## src/rtl/cube_frame_loader_if.sv

```systemverilog
// Byte-stream handshake into the cube frame loader.
// A byte transfers on a rising clock edge where in_valid and in_ready are both high.
interface cube_frame_loader_if;
    logic [7:0] in_data;
    logic       in_valid;
    logic       in_ready;

    modport master (output in_data, output in_valid, input in_ready);
    modport slave  (input in_data, input in_valid, output in_ready);
endinterface

```

## src/rtl/cube_frame_loader.sv

```systemverilog
// Write side of the LED-cube frame buffer: assembles SYNC + 64 data + XOR checksum packets
// into a back buffer and commits them whole to the front buffer only when the checksum matches.
module cube_frame_loader #(
    parameter logic [7:0]  SYNC_BYTE = 8'hA5,
    parameter int unsigned TIMEOUT   = 50000
) (
    input  logic                  clk,
    input  logic                  rst,
    cube_frame_loader_if.slave    in_if,
    output logic [511:0]          frame_cube_flat,
    output logic                  frame_swap,
    output logic                  err_chk,
    output logic                  err_timeout
);

    localparam int TW = (TIMEOUT < 2) ? 1 : $clog2(TIMEOUT + 1);

    typedef enum logic [1:0] {HUNT, DATA, CHECK, COMMIT} state_t;

    state_t         state;
    logic [511:0]   back;
    logic [5:0]     idx;
    logic [7:0]     xacc;
    logic [TW-1:0]  tcnt;
    logic           accept;
    logic           timeout_hit;

    assign in_if.in_ready = (state != COMMIT);
    assign accept         = in_if.in_valid & in_if.in_ready;
    // Fires on the TIMEOUT-th idle edge after the last accepted byte; an accept on that edge wins.
    assign timeout_hit    = (TIMEOUT != 0) && (tcnt == TW'(TIMEOUT - 1));

    always_ff @(posedge clk or negedge rst) begin
        if (!rst) begin
            state           <= HUNT;
            back            <= '0;
            idx             <= '0;
            xacc            <= '0;
            tcnt            <= '0;
            frame_cube_flat <= '0;
            frame_swap      <= 1'b0;
            err_chk         <= 1'b0;
            err_timeout     <= 1'b0;
        end else begin
            frame_swap  <= 1'b0;
            err_chk     <= 1'b0;
            err_timeout <= 1'b0;
            case (state)
                HUNT: begin
                    if (accept && in_if.in_data == SYNC_BYTE) begin
                        idx   <= '0;
                        xacc  <= '0;
                        tcnt  <= '0;
                        state <= DATA;
                    end
                end
                DATA: begin
                    if (accept) begin
                        back[{idx, 3'b000} +: 8] <= in_if.in_data;
                        xacc <= xacc ^ in_if.in_data;
                        tcnt <= '0;
                        idx  <= idx + 6'd1;
                        if (idx == 6'd63) begin
                            state <= CHECK;
                        end
                    end else if (timeout_hit) begin
                        tcnt        <= '0;
                        err_timeout <= 1'b1;
                        state       <= HUNT;
                    end else begin
                        tcnt <= tcnt + TW'(1);
                    end
                end
                CHECK: begin
                    if (accept) begin
                        tcnt <= '0;
                        if (in_if.in_data == xacc) begin
                            state <= COMMIT;
                        end else begin
                            err_chk <= 1'b1;
                            state   <= HUNT;
                        end
                    end else if (timeout_hit) begin
                        tcnt        <= '0;
                        err_timeout <= 1'b1;
                        state       <= HUNT;
                    end else begin
                        tcnt <= tcnt + TW'(1);
                    end
                end
                COMMIT: begin
                    frame_cube_flat <= back;
                    frame_swap      <= 1'b1;
                    state           <= HUNT;
                end
                default: state <= HUNT;
            endcase
        end
    end

endmodule
```

## src/flat_wrapper.sv

```systemverilog
// flat-port wrapper written by rule: the top's interface ports become plain ports
module cube_frame_loader_flat 
#(
    parameter logic [7:0]  SYNC_BYTE = 8'hA5,
    parameter int unsigned TIMEOUT   = 50000
)
  (clk, rst, frame_cube_flat, frame_swap, err_chk, err_timeout, in_if_in_data, in_if_in_valid, in_if_in_ready);
  cube_frame_loader_if in_if_i ();
  input  logic clk;
  input  logic rst;
  output logic [511:0] frame_cube_flat;
  output logic frame_swap;
  output logic err_chk;
  output logic err_timeout;
  input wire logic [$bits(in_if_i.in_data)-1:0] in_if_in_data;
  input wire logic [$bits(in_if_i.in_valid)-1:0] in_if_in_valid;
  output wire logic [$bits(in_if_i.in_ready)-1:0] in_if_in_ready;
  assign in_if_i.in_data = in_if_in_data;
  assign in_if_i.in_valid = in_if_in_valid;
  assign in_if_in_ready = in_if_i.in_ready;
  cube_frame_loader #(.SYNC_BYTE(SYNC_BYTE), .TIMEOUT(TIMEOUT)) u_core (.clk(clk), .rst(rst), .in_if(in_if_i), .frame_cube_flat(frame_cube_flat), .frame_swap(frame_swap), .err_chk(err_chk), .err_timeout(err_timeout));
endmodule
```

## config.mk

```make
export PLATFORM = asap7
export DESIGN_NAME = cube_frame_loader_flat
export DESIGN_NICKNAME = d
export VERILOG_FILES = /design/src/rtl/cube_frame_loader_if.sv /design/src/rtl/cube_frame_loader.sv /design/src/flat_wrapper.sv
export SDC_FILE = /design/constraint.sdc
export NUM_CORES = 2
export LEC_CHECK = 0
export BUFFER_PORTS_ARGS = -buffer_cell BUFx3_ASAP7_75t_R
export CORE_ASPECT_RATIO = 1.5
export CORE_UTILIZATION = 52
export CORNER = BC
export CTS_BUF_LIST = BUFx16f_ASAP7_75t_R
export DETAILED_ROUTE_END_ITERATION = 8
export GPL_ROUTABILITY_DRIVEN = 0
export PLACE_DENSITY = 0.69
export SLEW_MARGIN = 20
export SYNTH_ARGS = -nofsm -noshare
export SYNTH_HDL_FRONTEND = slang
export SYNTH_SLANG_ARGS = --single-unit
```

## constraint.sdc

```tcl
# times in ps, capacitances in fF
create_clock -name clk -period 280 [get_ports clk]
set_clock_uncertainty 10 [all_clocks]
set_input_delay 0 -clock clk [delete_from_list [all_inputs] [get_ports clk]]
set_output_delay 0 -clock clk [all_outputs]
set_load 2 [all_outputs]
```

==> results.json <==
{
  "worst-endpoint-arrival_ps": 339,
  "grt.total_usage_pct": 13.62,
  "die_w_um": 31.57,
  "timing.critical_path.from": "u_core.state[0]$_DFFE_PN0P_",
  "ys_warn_count": 1,
  "standby_leakage_power_nw": 441.2,
  "cts_tree": "built",
  "worst-path-max-fanout": 110,
  "dominantRegCellSynth": "DFFASRHQNx1",
  "timing.final.hold_violations": 0,
  "path_class": "reg2reg",
  "syn_area_sq_um": 682.1,
  "register_to_register_path_setup_slack_ps": -15,
  "yosys.cell_count.top_type": "DFFASRHQNx1",
  "die_h_um": 46.36,
  "use_m4_pct": 4.007,
  "clock_tree.buffer_depth": 3,
  "grt_first_pass_wirelength_um": 24690,
  "clk_pin_slew_worst_paths_ps": 15,
  "core_sq_mm": 0.001300,
  "setup_viol": 23,
  "worst-slew-pin-transition_ps": 244.5,
  "min_period_ps": 295.3,
  "syn_area_per_cell_sq_um": 0.1564,
  "async_reset_ff_share_pct": 100.0,
  "synth_cells": 4361,
  "tritoncts.num_buffers": 48,
  "final_cell_count_no_fill": 6387,
  "detailedPlacementHpwl_um": 12200,
  "placedCellCount": 6235,
  "cp.required_ps": 324,
  "tritoncts_num_sinks": 1059,
  "detailed_place.area_sq_um": 781.8,
  "routed_wirelength_um": 17040,
  "rsz0062_at_grt": "no",
  "grtUsagem2_pct": 33.33,
  "cts_max_level": 2,
  "worst_ir_drop_vdd_mv": 7.244,
  "fraction_of_the_cycle_the_final_worst_path_needs_pct": 105.4,
  "clockRootBuffer": "BUFx16f",
  "buffer_ports.inserted": 526,
  "netlist_top_cells_area": "DFFASRHQNx1 59%, OA21x2 12%, NAND2x1 11%",
  "layout.filler_cells": 6960,
  "finish.instance_area_sq_um": 805.2,
  "slew-limit-headroom_pct": 23.61,
  "grt-ovfl-total": 0,
  "skew_pair_late_insertion_delay_ps": 70,
  "largest_net_degree_at_the_start_of_global_routing": 111,
  "timing.final.ws_setup_ps": -15.26,
  "wl_per_cell_um": 2.668,
  "cellPowerDensity_mw_per_mm2": 11470,
  "timing.fmax_mhz": 3387,
  "synth_sequential_area_ratio_pct": 58.85,
  "drt_first_iter_violations": 1204,
  "route.detailed.vias_per_inst": 7.211,
  "post_synth_most_frequent_cells": "1,059 x DFFASRHQNx1, 872 x NAND2x1, 833 x OA21x2",
  "hp-class": "in2async",
  "floorplan.initialDensity_pct": 52.47,
  "drt_pass1_iterations": 6,
  "std_cell_rows": 163,
  "max-cap-violations": 0,
  "regToRegStartpoint": "u_core.state[0]$_DFFE_PN0P_",
  "fraction_of_final_layout_cells_sized_beyond_drive_strength_1_pct": 30.07,
  "crit_end": "u_core.frame_cube_flat[496]$_DFFE_PN0P_",
  "timing.reg2reg.worst_path_depth": 5,
  "start_kind": "flop",
  "status": "finished with violations",
  "synthesis_stage_register_bit_count": 1059,
  "timing.critical_path.slowest_stage_cell": "DFFASRHQNx1",
  "use_m3_pct": 27.74,
  "drc": 0,
  "drv_slew": 0,
  "nets": 5954,
  "io_pins": 527,
  "synthDistinctLibCells": 37,
  "vias_post_dr": 46050,
  "worst_r2r_endpoint": "u_core.frame_cube_flat[496]$_DFFE_PN0P_",
  "n_antenna_cell": 0,
  "syn_to_final_growth_pct": 18.04,
  "synthDominantCellAreaShare_pct": 58.85,
  "failed_checks": "setup timing",
  "busiest_layer": "M2",
  "die_area_sq_mm": 0.001464,
  "critPathCaptureType": "flop",
  "synth_largest_area_cell": "DFFASRHQNx1",
  "cpPeakStageDelay_ps": 60,
  "detail-route-antenna-nets": 0,
  "timing.critical_path.cells": "NOR2x2, BUFx6f, BUFx24, NAND2x1, OA21x2",
  "first_global_vias": 39390
}
stage by stage:
step	setup TNS, ps	hold slack (ps)	power, W	util [%]	setup slack, ps
after floorplan	0	-26.90	0.005271	-	28.54
after global placement	0	-6.506	0.005656	60.14	9.292
after detailed placement	0	-5.909	0.005664	60.14	7.299
after CTS	0	1.347	0.009223	61.88	1.835
after global routing	0	10.28	0.009451	61.94	0.2318
final	-146.3	5.243	0.009234	61.94	-15.26
how the worst min path moves through the flow:
stage	endpoint	slack [ps]	cells after the start
final	u_core.frame_cube_flat[439]$_DFFE_PN0P_	5	6
after global routing	u_core.back[500]$_DFFE_PN0P_	10	6
after CTS	u_core.back[280]$_DFFE_PN0P_	1	8
after detailed placement	u_core.frame_cube_flat[439]$_DFFE_PN0P_	-6	1
after global placement	u_core.frame_cube_flat[439]$_DFFE_PN0P_	-7	1
after floorplan	u_core.back[0]$_DFFE_PN0P_	-27	0
repair_timing:
| item | in CTS | in global routing |
|---|---|---|
| setup buffers | 0 | 6 |
| endpoints found under the setup margin | 4 | 100 |
| endpoints found under the hold margin | 1290 | 0 |
| resized for setup | 1 | 6 |
| pin swaps | 0 | 3 |
| hold buffers | 60 | 0 |
cells by family after synthesis:
group                      count (synthesis)  share of synthesized area (%)
adders and majority gates                  1                        0.01924
DFF                                     1059                          58.85
AOI/OAI and AO/OA                       1125                          16.90
other                                      1                       0.006412
buffers and inverters                    904                          7.327
and+or+nand+nor                         1257                          16.57
xor gates and xnor gates                  14                         0.3334
layout by cell type (no fill, tap or decap), types with 3 or more instances in the layout:
cell | netlist | layout
DFFASRHQNx1 | 1059 | 1059
XNOR2x2 | 4 | 5
AO211x2 | 4 | 4
OR2x2 | 10 | 10
INVx3 | 0 | 3
AND3x1 | 77 | 77
AND5x1 | 8 | 8
OR5x1 | 13 | 12
NOR2x1 | 80 | 80
AOI21x1 | 52 | 52
OA211x2 | 15 | 15
OA21x2 | 833 | 833
BUFx2 | 218 | 60
TIEHIx1 | 1 | 1059
OR3x1 | 42 | 40
AO32x1 | 3 | 3
AND2x2 | 49 | 49
INVx4 | 0 | 6
BUFx16f | 0 | 49
INVx1 | 598 | 605
OAI21x1 | 67 | 67
OR4x1 | 45 | 43
XOR2x2 | 8 | 8
NAND2x1 | 872 | 872
AND4x1 | 48 | 48
INVx2 | 3 | 22
AO21x1 | 148 | 148
BUFx6f | 5 | 43
NOR3x1 | 5 | 5
BUFx3 | 79 | 670
flip-flops by register name (all words and copies together), names as in the netlist:
register	flops
u_core.frame_swap	1
u_core.frame_cube_flat	512
u_core.xacc	8
u_core.err_chk	1
u_core.idx	6
u_core.tcnt	16
u_core.err_timeout	1
u_core.back	512
u_core.state	2
critical path: cells and delay by family (launching register included):
family / cells / cell delay [ps]
AND/OR/NAND/NOR: 2 / 59
buffers and inverters: 2 / 51
flip-flops: 1 / 60
AO/OA/AOI/OAI: 1 / 21
area by class of cell:
class | instances | area, sq um | share of cell area (%)
Multi-Input combinational cell | 2397 | 230.7 | 28.65
Sequential cell | 1059 | 401.4 | 49.86
Clock inverter | 37 | 2.610 | 0.3241
Tie cell | 1059 | 46.32 | 5.753
Timing Repair Buffer | 777 | 70.16 | 8.713
Clock buffer | 49 | 15.72 | 1.952
Tap cell | 408 | 11.90 | 1.478
Inverter | 601 | 26.33 | 3.270
power breakdown:
group	internal, W	switching [W]
Clock	0.00165	0.00196
Sequential	0.00402	0.000164
Combinational	0.000474	0.000961
per-layer routing:
layer	share of wire [%]	routed length [um]	vias up
M1	-	-	15850
M2	34	5843	26440
M3	49	8400	3410
M4	14	2382	353
M5	2.4	406	4
M6	0.059	10	0
M7	0	0	-
(Power assumes the default switching activity.)
